`config.mk`:
```
export PLATFORM = ihp-sg13g2
export DESIGN_NAME = aes_inv_shiftrow_stream_flat
export DESIGN_NICKNAME = d
export VERILOG_FILES = /design/src/rtl/aes_inv_shiftrow_stream_if.sv /design/src/rtl/aes_inv_shiftrow_stream.sv /design/src/flat_wrapper.sv
export SDC_FILE = /design/constraint.sdc
export NUM_CORES = 1
export LEC_CHECK = 0
export BUFFER_PORTS_ARGS = -buffer_cell sg13g2_buf_2
export CAP_MARGIN = 10
export CORE_UTILIZATION = 45
export DETAILED_ROUTE_END_ITERATION = 12
export PLACE_DENSITY = 0.69
export SYNTH_ARGS = -nofsm -noshare
export SYNTH_HDL_FRONTEND = slang
export SYNTH_SLANG_ARGS = --single-unit
```
`constraint.sdc`:
```
create_clock -name clock -period 2.65 [get_ports clock]
set_clock_uncertainty 0.1 [all_clocks]
set_input_delay 0.53 -clock clock [delete_from_list [all_inputs] [get_ports clock]]
set_output_delay 0.53 -clock clock [all_outputs]
set_load 0.02 [all_outputs]
```
`src/rtl/aes_inv_shiftrow_stream_if.sv`:
```
// Valid/ready beat bus carrying one AES/Rijndael state plus a "last round" tag.
// The producer side uses the master modport and the consumer side uses the slave modport.
interface aes_inv_shiftrow_stream_if #(
  parameter int W = 128
);
  logic         valid;
  logic         ready;
  logic [W-1:0] data;
  logic         last;

  modport master (output valid, output data, output last, input ready);
  modport slave  (input valid, input data, input last, output ready);
endinterface

```
`src/rtl/aes_inv_shiftrow_stream.sv`:
```
// InvShiftRows stage of the AES/Rijndael decryption round. Each row is rotated right by its offset.
// The stage is a valid/ready pipeline slot with a registered output and a one-entry skid buffer.
module aes_inv_shiftrow_stream #(
  parameter int NB    = 4,
  parameter int CNT_W = 16
) (
  input  logic                      clock,
  input  logic                      reset_n,
  aes_inv_shiftrow_stream_if.slave  in_bus,
  aes_inv_shiftrow_stream_if.master out_bus,
  output logic [CNT_W-1:0]          beat_cnt
);

  localparam int W = 32 * NB;

  generate
    if (NB != 4 && NB != 8) begin : g_bad_nb
      $error("aes_inv_shiftrow_stream: NB must be 4 or 8");
    end
  endgenerate

  typedef enum logic [1:0] {
    ST_EMPTY = 2'd0,
    ST_BUSY  = 2'd1,
    ST_FULL  = 2'd2
  } state_t;

  state_t             state_r;
  logic               in_ready_r;
  logic               out_valid_r;
  logic [W-1:0]       main_data_r;
  logic               main_last_r;
  logic [W-1:0]       skid_data_r;
  logic               skid_last_r;
  logic [CNT_W-1:0]   beat_cnt_r;
  logic               in_fire_s;
  logic               out_fire_s;
  logic [W-1:0]       xform_s;

  // Row offsets: 0/1/2/3 for a 128-bit block, 0/1/3/4 for a 256-bit block.
  function automatic int row_off(input int r);
    case (r)
      1:       return 1;
      2:       return (NB == 8) ? 3 : 2;
      3:       return (NB == 8) ? 4 : 3;
      default: return 0;
    endcase
  endfunction

  // Output byte j of row r takes input byte (j - off_r) mod NB of the same row.
  function automatic logic [W-1:0] inv_shift_rows(input logic [W-1:0] d);
    logic [W-1:0] o;
    o = '0;
    for (int r = 0; r < 4; r++) begin
      for (int j = 0; j < NB; j++) begin
        o[W-1-8*(r*NB+j) -: 8] = d[W-1-8*(r*NB+((j + NB - row_off(r)) % NB)) -: 8];
      end
    end
    return o;
  endfunction

  assign xform_s    = inv_shift_rows(in_bus.data);
  assign in_fire_s  = in_bus.valid & in_ready_r;
  assign out_fire_s = out_valid_r & out_bus.ready;

  assign in_bus.ready  = in_ready_r;
  assign out_bus.valid = out_valid_r;
  assign out_bus.data  = main_data_r;
  assign out_bus.last  = main_last_r;
  assign beat_cnt      = beat_cnt_r;

  // Occupancy FSM: main register feeds the output, skid catches the beat accepted during a stall.
  always_ff @(posedge clock or negedge reset_n) begin
    if (!reset_n) begin
      state_r     <= ST_EMPTY;
      in_ready_r  <= 1'b0;
      out_valid_r <= 1'b0;
      main_data_r <= '0;
      main_last_r <= 1'b0;
      skid_data_r <= '0;
      skid_last_r <= 1'b0;
    end else begin
      case (state_r)
        ST_EMPTY: begin
          in_ready_r <= 1'b1;
          if (in_fire_s) begin
            state_r     <= ST_BUSY;
            out_valid_r <= 1'b1;
            main_data_r <= xform_s;
            main_last_r <= in_bus.last;
          end
        end
        ST_BUSY: begin
          if (in_fire_s && out_fire_s) begin
            main_data_r <= xform_s;
            main_last_r <= in_bus.last;
            in_ready_r  <= 1'b1;
          end else if (in_fire_s) begin
            state_r     <= ST_FULL;
            skid_data_r <= xform_s;
            skid_last_r <= in_bus.last;
            in_ready_r  <= 1'b0;
          end else if (out_fire_s) begin
            state_r     <= ST_EMPTY;
            out_valid_r <= 1'b0;
            in_ready_r  <= 1'b1;
          end else begin
            in_ready_r  <= 1'b1;
          end
        end
        ST_FULL: begin
          if (out_fire_s) begin
            state_r     <= ST_BUSY;
            main_data_r <= skid_data_r;
            main_last_r <= skid_last_r;
            in_ready_r  <= 1'b1;
          end else begin
            in_ready_r  <= 1'b0;
          end
        end
        default: begin
          state_r     <= ST_EMPTY;
          out_valid_r <= 1'b0;
          in_ready_r  <= 1'b0;
        end
      endcase
    end
  end

  // Output transfer counter; wraps silently.
  always_ff @(posedge clock or negedge reset_n) begin
    if (!reset_n) begin
      beat_cnt_r <= '0;
    end else if (out_fire_s) begin
      beat_cnt_r <= beat_cnt_r + CNT_W'(1);
    end
  end

endmodule
```
`src/flat_wrapper.sv`:
```
// flat-port wrapper written by rule: the top's interface ports become plain ports
module aes_inv_shiftrow_stream_flat 
#(
  parameter int NB    = 4,
  parameter int CNT_W = 16
)
  (clock, reset_n, beat_cnt, in_bus_valid, in_bus_data, in_bus_last, in_bus_ready, out_bus_valid, out_bus_data, out_bus_last, out_bus_ready);
  aes_inv_shiftrow_stream_if in_bus_i ();
  aes_inv_shiftrow_stream_if out_bus_i ();
  input  logic clock;
  input  logic reset_n;
  output logic [CNT_W-1:0] beat_cnt;
  input wire logic [$bits(in_bus_i.valid)-1:0] in_bus_valid;
  input wire logic [$bits(in_bus_i.data)-1:0] in_bus_data;
  input wire logic [$bits(in_bus_i.last)-1:0] in_bus_last;
  output wire logic [$bits(in_bus_i.ready)-1:0] in_bus_ready;
  output wire logic [$bits(out_bus_i.valid)-1:0] out_bus_valid;
  output wire logic [$bits(out_bus_i.data)-1:0] out_bus_data;
  output wire logic [$bits(out_bus_i.last)-1:0] out_bus_last;
  input wire logic [$bits(out_bus_i.ready)-1:0] out_bus_ready;
  assign in_bus_i.valid = in_bus_valid;
  assign in_bus_i.data = in_bus_data;
  assign in_bus_i.last = in_bus_last;
  assign in_bus_ready = in_bus_i.ready;
  assign out_bus_valid = out_bus_i.valid;
  assign out_bus_data = out_bus_i.data;
  assign out_bus_last = out_bus_i.last;
  assign out_bus_i.ready = out_bus_ready;
  aes_inv_shiftrow_stream #(.NB(NB), .CNT_W(CNT_W)) u_core (.clock(clock), .reset_n(reset_n), .in_bus(in_bus_i), .out_bus(out_bus_i), .beat_cnt(beat_cnt));
endmodule
```
## Word-level counts from Yosys, hierarchy flattened

Index checks and enable logic that the tools add are counted.

| word-level totals | value |
|---|---|
| bits in registers | 278 |
| logic and storage cells | 52 |
| output and inout port bits | 147 |
| bits of input ports | 133 |

| cells by class | value |
|---|---|
| equality and inequality tests | 9 |
| bitwise gates (word level) | 4 |
| add/subtract/negate cells | 1 |
| reduce and logical (&&, ||, !) cells | 7 |
| muxes and demuxes | 23 |

Operator list:

| kind | number |
|---|---|
| $mux 128 | 3 |
| $pmux 128 s3 | 1 |
| $add 16x1->16 const B | 1 |
| $mux 1 | 10 |
| $mux 2 | 5 |
| $pmux 1 s3 | 3 |
| $ne 2x1->1 const B | 4 |
| $reduce_and 4->1 | 2 |
| $pmux 2 s3 | 1 |
| $reduce_and 5->1 | 1 |
| $ne 2x2->1 const B | 2 |
| $ne 3x1->1 const B | 1 |
| $reduce_and 3->1 | 1 |
| $reduce_bool 3->1 | 1 |
| $and 1x1->1 | 2 |
| $eq 2x1->1 const B | 1 |
| $eq 2x2->1 const B | 1 |
| $logic_not 2->1 | 1 |
| $not 1->1 | 2 |
| $logic_and 1x1->1 | 1 |

## Longest topological paths before layout

Gate-level depths: netlist of run 1.

| logic depth | value |
|---|---|
| depth after elaboration | 5 |
| gate-level depth with buffers | 7 |
| depth with buffers taken out | 4 |

## Worst setup path after synthesis of run 1

OpenSTA, ideal clock, no wires.

| timing path | value |
|---|---|
| kind | input-to-reg |
| start | input in_bus_valid |
| end | register u_core.skid_data_r[10] |
| data arrival time | 1.275 ns |
| slack | 1.153 ns |
| stages on the path | 7 |
| path buffers | 3 |
| cell sequence | nand2_2 -> nor2_1 -> and3_1 -> buf_2 -> buf_8 -> buf_8 -> mux2_1 |

| between the ends | value |
|---|---|
| cells in the longest elaborated chain, start to end | 4 |

Ends and longest elaborated chain:

| element | line | text |
|---|---|---|
| start, declared | flat_wrapper.sv:13 | `input wire logic [$bits(in_bus_i.valid)-1:0] in_bus_valid;` |
| $and 1x1->1 (*) | aes_inv_shiftrow_stream.sv:63 | `assign in_fire_s = in_bus.valid & in_ready_r;` |
| $logic_and 1x1->1 | aes_inv_shiftrow_stream.sv:94 | `if (in_fire_s && out_fire_s) begin` |
| $not 1->1 (no line) | - |  |
| $reduce_and 3->1 (no line) (*) | - |  |
| end signal, assigned | aes_inv_shiftrow_stream.sv:100 | `skid_data_r <= xform_s;` |
| end, declared | aes_inv_shiftrow_stream.sv:33 | `logic [W-1:0] skid_data_r;` |

Every way passes the cells marked *; elsewhere a longest branch is shown, timed or not.
A chain may end at the register's enable or synchronous reset.

## Final worst setup path of run 1

| timing path | value |
|---|---|
| start | input in_bus_valid |
| end | register u_core.skid_data_r[34] |

Same word-level chain as after synthesis.

==> metrics.cfg, run 1 <==
[yosys]
yosys_warnings=1
synth_cell_types=26
syn_avg_cell_area_um2=28.51
synthCells=769
synth_area_leaders=dfrbpq_1, mux2_1, buf_8, buf_4, xnor2_1
syn_nets=902
synth_seq_cells=278
synth_top_area_share_pct=62.11
ys_seq_area_share_pct=62.11
synthFlopType=dfrbpq_1
synth_area_mm2=0.02193
synth_area_leader_cell=dfrbpq_1

[clocking]
clockBufferDepth=3
cts_setup_buffers=0
cts_tree=done
clk_pin_slew_ns=0.02
clock_sinks=278
cts.repair.resized=0
numCtsBuffers=44
clk_latency_ns=0.30
root_buffer=buf_8
cts_hold_buffers=0
htreeDepth=3

[timing]
rsz0062_at_grt=no
worst_pin_slew_ns=0.3593
slew_headroom_pct=85.67
fin_tns_setup_ns=0
slew_viol_final=0
post-route-period-util_pct=67.95
min_period_ns=1.801
hold_violations=0
drv_fanout=0
finalSetupViolCount=0
fmax_ghz=0.5553

[global_routing]
overflow=0
antenna_found_initial=0
grt_max_degree=9
grtUsageTotal_pct=7.861
grt_pass1_vias=8143
grt_pass1_wl_mm=59.64

[worst_setup_path]
r2r-start=u_core.in_bus.ready
cp_max_fo=8
setup.worst_path.end_class=flop
cp_common_cell=buf_1
arrival_ns=1.88
critPathSlowestCell=and3_1
crit_path_cell_trace=buf_2 > nand2_2 > nor2_1 > and3_1 > buf_1 > buf_1 > mux2_1
cp_num_buf_inv=3
cp.depth=7
setup.worst_path.class=in2reg
ff2ff_setup_slack_ns=0.89
critical_path.max_stage_delay_ns=0.33
cp-start-kind=input port
crit_start=in_bus_valid
reg2reg_to=u_core.skid_data_r[34]
crit_family=buffers and inverters
required_ns=2.73
r2r_cells=6

[route]
drt_wl_total_mm=39.56
route.metal4.wl_um=383
drtPass1Iterations=6
route.metal3.wl_mm=18.96
ant_nets=0
wl_per_cell_um=33.70
num_vias=7032
drc=0
drt-initial-drc-count=199
via_per_inst=5.990
wl_metal2_mm=20.22

[layout]
regArea_mm2=0.01362
fin_cells=1174
antenna_cells=0
multi_input_area_mm2=0.007642
nFillCells=2398
final_nets=1303
drive_gt1_share_pct=29.30
area_growth_pct=22.13

[place]
gp_congestion=0.5406
portBuffers=279
post-place-cells=1124
place_hpwl_mm=31.17

[status]
status=complete, no violations

[min_path]
holdPathEnd=u_core.beat_cnt[12]
min_path_type=reg2reg
holdCritStartpoint=u_core.beat_cnt[12]
min_path_cells=1

[floorplan]
tap_cells=0
core_area_mm2=0.04830
rows=58
die_x_um=255.7
initial_core_util_pct=45.39
chipHeight_um=255.7
num_io_pins=280
die_area_mm2=0.06540

[power_and_ir_drop]
power_leakage_nw=1558
p_per_area_mw_per_mm2=354.1
vdd_drop_max_mv=9.453
power_mw=9.483

[run]
maxCapViolCount=0

-- cells in the final DEF (no fill, tap or decap), types with 2 or more instances in the layout --
cell,n
nor2_1,4
buf_1,111
buf_8,11
nand3_1,8
buf_2,288
nand2_1,7
buf_16,40
xnor2_1,13
dfrbpq_1,278
and3_1,2
xor2_1,3
nand4_1,5
o21ai_1,3
mux2_1,387
-- power breakdown --
| group | switching, mW | internal, mW |
|---|---|---|
| clock network | 1.21 | 2.43 |
| registers | 0 | 5.68 |
| logic | 0.0959 | 0.0614 |
| total | 1.31 | 8.17 |
-- worst register-to-register path, delay by kind of cell, from the launching register on --
| kind | cells | stage delay [ns] |
|---|---|---|
| flip-flops | 1 | 0.22 |
| buffers and inverters | 2 | 0.52 |
| multiplexers | 1 | 0.22 |
| AND/OR/NAND/NOR | 3 | 0.58 |
-- synthesized netlist by cell type (2+ instances only) --
cell type / number
nor2_1: 4
buf_2: 16
buf_1: 6
o21ai_1: 3
buf_8: 12
buf_4: 13
nand2_1: 7
dfrbpq_1: 278
and3_1: 2
mux2_1: 387
nand4_1: 5
xnor2_1: 13
xor2_1: 3
nand3_1: 8
-- through the flow --
stage / instance area [um2] / worst slack (ns) / hold WS, ns / util, %
after floorplan: 21930 / 1.153 / 0.1904 / -
after global placement: 24750 / 0.5667 / 0.1854 / 51.23
after detailed placement: 24750 / 0.4899 / 0.1929 / 51.23
after CTS: 26780 / 0.8138 / 0.2010 / 55.44
after global routing: 26780 / 0.7214 / 0.2197 / 55.44
final: 26780 / 0.8493 / 0.1952 / 55.44
-- how the worst max path moves through the flow --
stage                             endpoint  slack, ns
floorplan           u_core.skid_data_r[10]       1.15
global placement    u_core.skid_data_r[83]       0.57
detailed placement  u_core.skid_data_r[43]       0.49
CTS                 u_core.skid_data_r[37]       0.81
global route        u_core.skid_data_r[34]       0.72
finish              u_core.skid_data_r[34]       0.85
-- area by class of cell --
class                      instances  area share [%]
timing repair buffer             402           12.99
clock buffer                      49           7.568
inverter                           1         0.02033
clock inverter                     1         0.02710
sequential                       278           50.85
multi-input combinational        443           28.54
-- state kept, by name, indices dropped and copies added, names as in the netlist --
| name | flops |
|---|---|
| u_core.beat_cnt | 16 |
| u_core.in_bus.ready | 1 |
| u_core.out_bus.data | 128 |
| u_core.out_bus.last | 1 |
| u_core.out_bus.valid | 1 |
| u_core.skid_data_r | 128 |
| u_core.skid_last_r | 1 |
| u_core.state_r | 2 |
-- kinds of logic after synthesis --
logic type	count (synthesis)	synth area share, %
multiplexers	387	32.02
flip-flops	278	62.11
buffers and inverters	48	3.037
AND/OR/NAND/NOR	33	1.432
XOR/XNOR	16	1.059
AO/OA/AOI/OAI	7	0.3391
-- routing by layer --
metal | up-vias | GRT usage, % | part of all wire [%]
Metal1 | 3802 | - | -
Metal2 | 3183 | 17.99 | 51
Metal3 | 45 | 13.80 | 48
Metal4 | 2 | 0 | 0.97
Metal5 | - | 0 | 0.0051
Note: power is estimated with default switching activity, not from simulation.
==> run 2: changes to the inputs <==
- clock period: 2.65 -> 1.69 ns (I/O delays scaled with it)
==> run 2 against run 1 <==
  * Setup slack got worse by 0.66 ns
  * Combinational power up 64%
  * Design area rose by 1.1%
  * Largest power group unchanged
==> metrics.cfg, run 2 (same netlist as run 1, synthesis figures left out) <==
[floorplan]
die_x_um=255.7
die_area_mm2=0.06540
initial_core_util_pct=45.39
rows=58
core_area_mm2=0.04830
tap_cells=0
chipHeight_um=255.7
num_io_pins=280

[place]
place_hpwl_mm=31.34
place_ws_ns=0.03472
portBuffers=279
gp_congestion=0.5461
post-place-cells=1135

[worst_setup_path]
cp_num_buf_inv=2
arrival_ns=1.58
critical_path.max_stage_delay_ns=0.24
r2r-start=u_core.in_bus.ready
crit_family=simple AND/OR/NAND/NOR gates
setup.worst_path.class=reg2reg
crit_path_cell_trace=nand2_2 > nor2_1 > and3_1 > buf_2 > buf_1 > mux2_1
critPathSlowestCell=dfrbpq_1
setup.worst_path.end_class=flop
cp_max_fo=8
cp-start-kind=flop
crit_start=u_core.in_bus.ready
required_ns=1.77

[layout]
fin_util_pct=56.03
antenna_cells=0
layout_common_cells=mux2_1, buf_2, dfrbpq_1
nFillCells=2412
drive_gt1_share_pct=31.81
mostFrequentLayoutCell=mux2_1
final_nets=1314
fin_cells=1185
area_growth_pct=23.43

[global_routing]
grt_pass1_wl_mm=58.93
grt_pass1_vias=8031
grt_max_degree=9
overflow=0
grtUsageTotal_pct=7.767
antenna_found_initial=0

[run]
maxCapViolCount=0

[route]
drt_wl_total_mm=39.22
drtPass1Iterations=4
wl_per_cell_um=33.10
ant_nets=0
drt-initial-drc-count=198
drc=0
num_vias=7048
via_per_inst=5.948

[min_path]
holdCritStartpoint=in_bus_data[124]
min_path_type=in2reg

[clocking]
numCtsBuffers=44
htreeDepth=3
cts.repair.resized=0
cts_setup_buffers=0
clk_latency_ns=0.30
root_buffer=buf_8
clock_sinks=278
clk_pin_slew_ns=0.02
cts_hold_buffers=0
clockBufferDepth=3
cts_tree=done

[power_and_ir_drop]
cell_internal_pwr_mw=12.83
swShare_pct=13.74
vdd_drop_max_mv=14.46
power_frac_clock_pct=38.4
seqPwrFrac_pct=59.9
comb_power_share_pct=1.7
power_leakage_nw=1541
power_switching_mw=2.043
p_per_area_mw_per_mm2=549.6

[timing]
hold_violations=0
rsz0062_at_grt=no
slew_headroom_pct=90.22
fin_tns_setup_ns=0
fmax_ghz=0.6663
drv_fanout=0
slew_viol_final=0
final.setup.worst_slack_ns=0.1891
worst_pin_slew_ns=0.2453
post-route-period-util_pct=88.81
hold_slack_ns=0.1366
finalSetupViolCount=0
min_period_ns=1.501

[status]
status=complete, no violations

-- run 2: cell types whose count changed in the layout (fill, tap and decap cells not counted) --
| cell | before | now |
|---|---|---|
| buf_2 | 288 | 308 |
| buf_4 | 1 | 6 |
| buf_8 | 11 | 19 |
| buf_1 | 111 | 89 |
-- run 2: area by class of cell --
cell class                 instances  area, um2  share of cell area (%)
multi-input combinational        443       7642                   28.24
clock inverter                     1      7.258                 0.02682
sequential                       278      13620                   50.32
inverter                           1      5.443                 0.02011
clock buffer                      49       2027                   7.489
timing repair buffer             413       3763                   13.90
-- run 2: path summary, 6_finish.rpt --
check                                               end  slack, ns  cells after the start
worst max-delay path             u_core.skid_data_r[58]       0.19                      6
worst min-delay path            u_core.skid_data_r[124]       0.14                      2
worst max register to register   u_core.skid_data_r[58]       0.19                      6
worst min register to register       u_core.beat_cnt[9]       0.19                      1
max in group asynchronous       u_core.skid_data_r[125]       0.72                      4
min in group asynchronous        u_core.skid_data_r[74]       0.32                      2
-- run 2: power by group through the flow --
| stage | Sequential, mW | Clock [mW] | Combinational (mW) |
|---|---|---|---|
| after floorplan | 8.98 | 0 | 0.000370 |
| after global placement | 8.98 | 0 | 0.260 |
| after detailed placement | 8.98 | 0 | 0.260 |
| after CTS | 8.90 | 5.79 | 0.262 |
| after global routing | 8.90 | 6.03 | 0.285 |
| final | 8.91 | 5.71 | 0.257 |
-- run 2: per-stage QoR --
stage                     area [um2]  total power [mW]
after CTS                      27060             14.96
after global placement         25030             9.238
final                          27060             14.87
after detailed placement       25030             9.238
after global routing           27060             15.21
after floorplan                21930             8.984
-- run 2: metal layers --
metal   track usage (%)  up-vias  routed length, um
Metal2            17.76     3192              20210
Metal1                -     3822                  -
Metal4                0        0                155
Metal5                0        -                  0
Metal3            13.65       34              18860
==> run 3: changes to the inputs <==
- CTS_CLUSTER_DIAMETER: default -> 60
- HOLD_SLACK_MARGIN: default -> 0.15
==> run 3 against run 2 <==
  * Flip-flop and latch count unchanged
  * Register-to-register slack about the same
  * Design area increased by 8.4%
  * Sequential power barely moved
  * Global-route usage grew 0.47 points
  * Count of clock-buffer cells in the layout rose by 4
  * Largest power group unchanged
==> metrics.cfg, run 3 (same netlist as run 1, synthesis figures left out) <==
[status]
status=complete, no violations

[worst_setup_path]
setup.worst_path.class=reg2reg
critPathSlowestCell=dfrbpq_1
cp_max_fo=8
cp_num_buf_inv=2
crit_path_cell_trace=nand2_2 > nor2_1 > and3_1 > buf_2 > buf_1 > mux2_1
critical_path.max_stage_delay_ns=0.24
crit_family=simple AND/OR/NAND/NOR gates
required_ns=1.77
arrival_ns=1.58
cp-start-kind=flop
setup.worst_path.end_class=flop

[power_and_ir_drop]
vdd_drop_max_mv=12.75
cell_internal_pwr_mw=13.26
swShare_pct=13.89
seqPwrFrac_pct=57.8
power_mw=15.40
power_switching_mw=2.138
p_per_area_mw_per_mm2=524.8
comb_power_share_pct=2.9
power_frac_clock_pct=39.3
power_leakage_nw=1457

[run]
maxCapViolCount=0

[route]
ant_nets=0
drt-initial-drc-count=245
drtPass1Iterations=4
num_vias=7620
via_per_inst=5.760
drc=0
wl_per_cell_um=31.42
drt_wl_total_mm=41.56

[layout]
area_growth_pct=33.80
fin_area_mm2=0.02934
drive_gt1_share_pct=28.95
antenna_cells=0
layout_common_cells=mux2_1, buf_2, dfrbpq_1
nFillCells=2220
fin_cells=1323
final_nets=1446
mostFrequentLayoutCell=mux2_1

[clocking]
numCtsBuffers=47
cts_tree=done
clockBufferDepth=3
cts_setup_buffers=0
clock_sinks=278
root_buffer=buf_8
htreeDepth=3
clk_pin_slew_ns=0.02
clk_latency_ns=0.30

[timing]
hold_violations=0
slew_viol_final=0
drv_fanout=0
fin_tns_setup_ns=0
slew_headroom_pct=89.89
rsz0062_at_grt=no
worst_pin_slew_ns=0.2534
fmax_ghz=0.6691
hold_slack_ns=0.1891
post-route-period-util_pct=88.44
finalSetupViolCount=0
min_period_ns=1.495

[place]
post-place-cells=1135
place_hpwl_mm=31.34
portBuffers=279
postPlaceCellArea_mm2=0.02503
gp_congestion=0.5461

[floorplan]
core_area_mm2=0.04830
tap_cells=0
chipHeight_um=255.7
rows=58
die_area_mm2=0.06540
die_x_um=255.7
num_io_pins=280
initial_core_util_pct=45.39

[global_routing]
overflow=0
grt_pass1_wl_mm=62.77
grt_max_degree=9
grt_pass1_vias=8533
grtUsageTotal_pct=8.233
antenna_found_initial=0

[min_path]
min_path_type=reg2reg

[run 3: changes by cell type in the layout (fill, tap and decap cells not counted)]
cell and delta:
buf_16 +2, buf_8 +2, dlygate4sd3_1 +129, inv_1 +3
inv_2 +2
[run 3: through the flow]
| step | worst slack (ns) | util [%] |
|---|---|---|
| 2_1_floorplan | 0.3854 | - |
| 3_3_place_gp | 0.08301 | 51.82 |
| 5_1_grt | 0.07317 | 60.74 |
| 3_5_place_dp | 0.03472 | 51.82 |
| 6_report | 0.1954 | 60.74 |
| 4_1_cts | 0.1720 | 60.74 |
[run 3: worst reg2reg max path, stage delays in order, from the launching register on]
cell      delay, ns
dfrbpq_1       0.24
nand2_2        0.11
nor2_1         0.14
and3_1         0.18
buf_2          0.16
buf_1          0.24
mux2_1         0.21
[run 3: final cells by class]
class / count / area (um2) / share of cell area [%]
timing repair buffer: 542 / 5870 / 20.01
multi-input combinational: 443 / 7642 / 26.05
clock inverter: 6 / 38.10 / 0.1299
inverter: 1 / 5.443 / 0.01855
clock buffer: 53 / 2165 / 7.378
sequential: 278 / 13620 / 46.42
[run 3: timing repair]
| item | CTS | global route |
|---|---|---|
| hold buffers | 129 | 0 |
| gates resized for setup | 0 | 0 |
| hold endpoints to repair | 129 | 0 |
| endpoints found under the setup margin | 0 | 0 |
[run 3: routing by layer]
layer	vias to the layer above	global-route usage [%]	routed length, um
Metal1	4106	-	-
Metal3	41	13.77	18960
Metal4	0	0	434
Metal2	3473	19.71	22170
Metal5	-	0	0
[run 3: worst paths after layout]
kind	start	endpoint	slack [ns]	depth (start not counted)
max	u_core.in_bus.ready	u_core.skid_data_r[58]	0.20	6
min	u_core.beat_cnt[9]	u_core.beat_cnt[9]	0.19	1
max reg2reg	u_core.in_bus.ready	u_core.skid_data_r[58]	0.20	6
min reg2reg	u_core.beat_cnt[9]	u_core.beat_cnt[9]	0.19	1
max in group asynchronous	reset_n	u_core.skid_data_r[126]	0.72	4
min in group asynchronous	reset_n	u_core.skid_data_r[74]	0.30	2
[run 3: power by group through the flow]
stage	clock (mW)	combinational (mW)	sequential [mW]
global placement	0	0.260	8.98
finish	6.05	0.445	8.91
CTS	6.12	0.446	8.90
floorplan	0	0.000370	8.98
detailed placement	0	0.260	8.98
global route	6.35	0.481	8.90
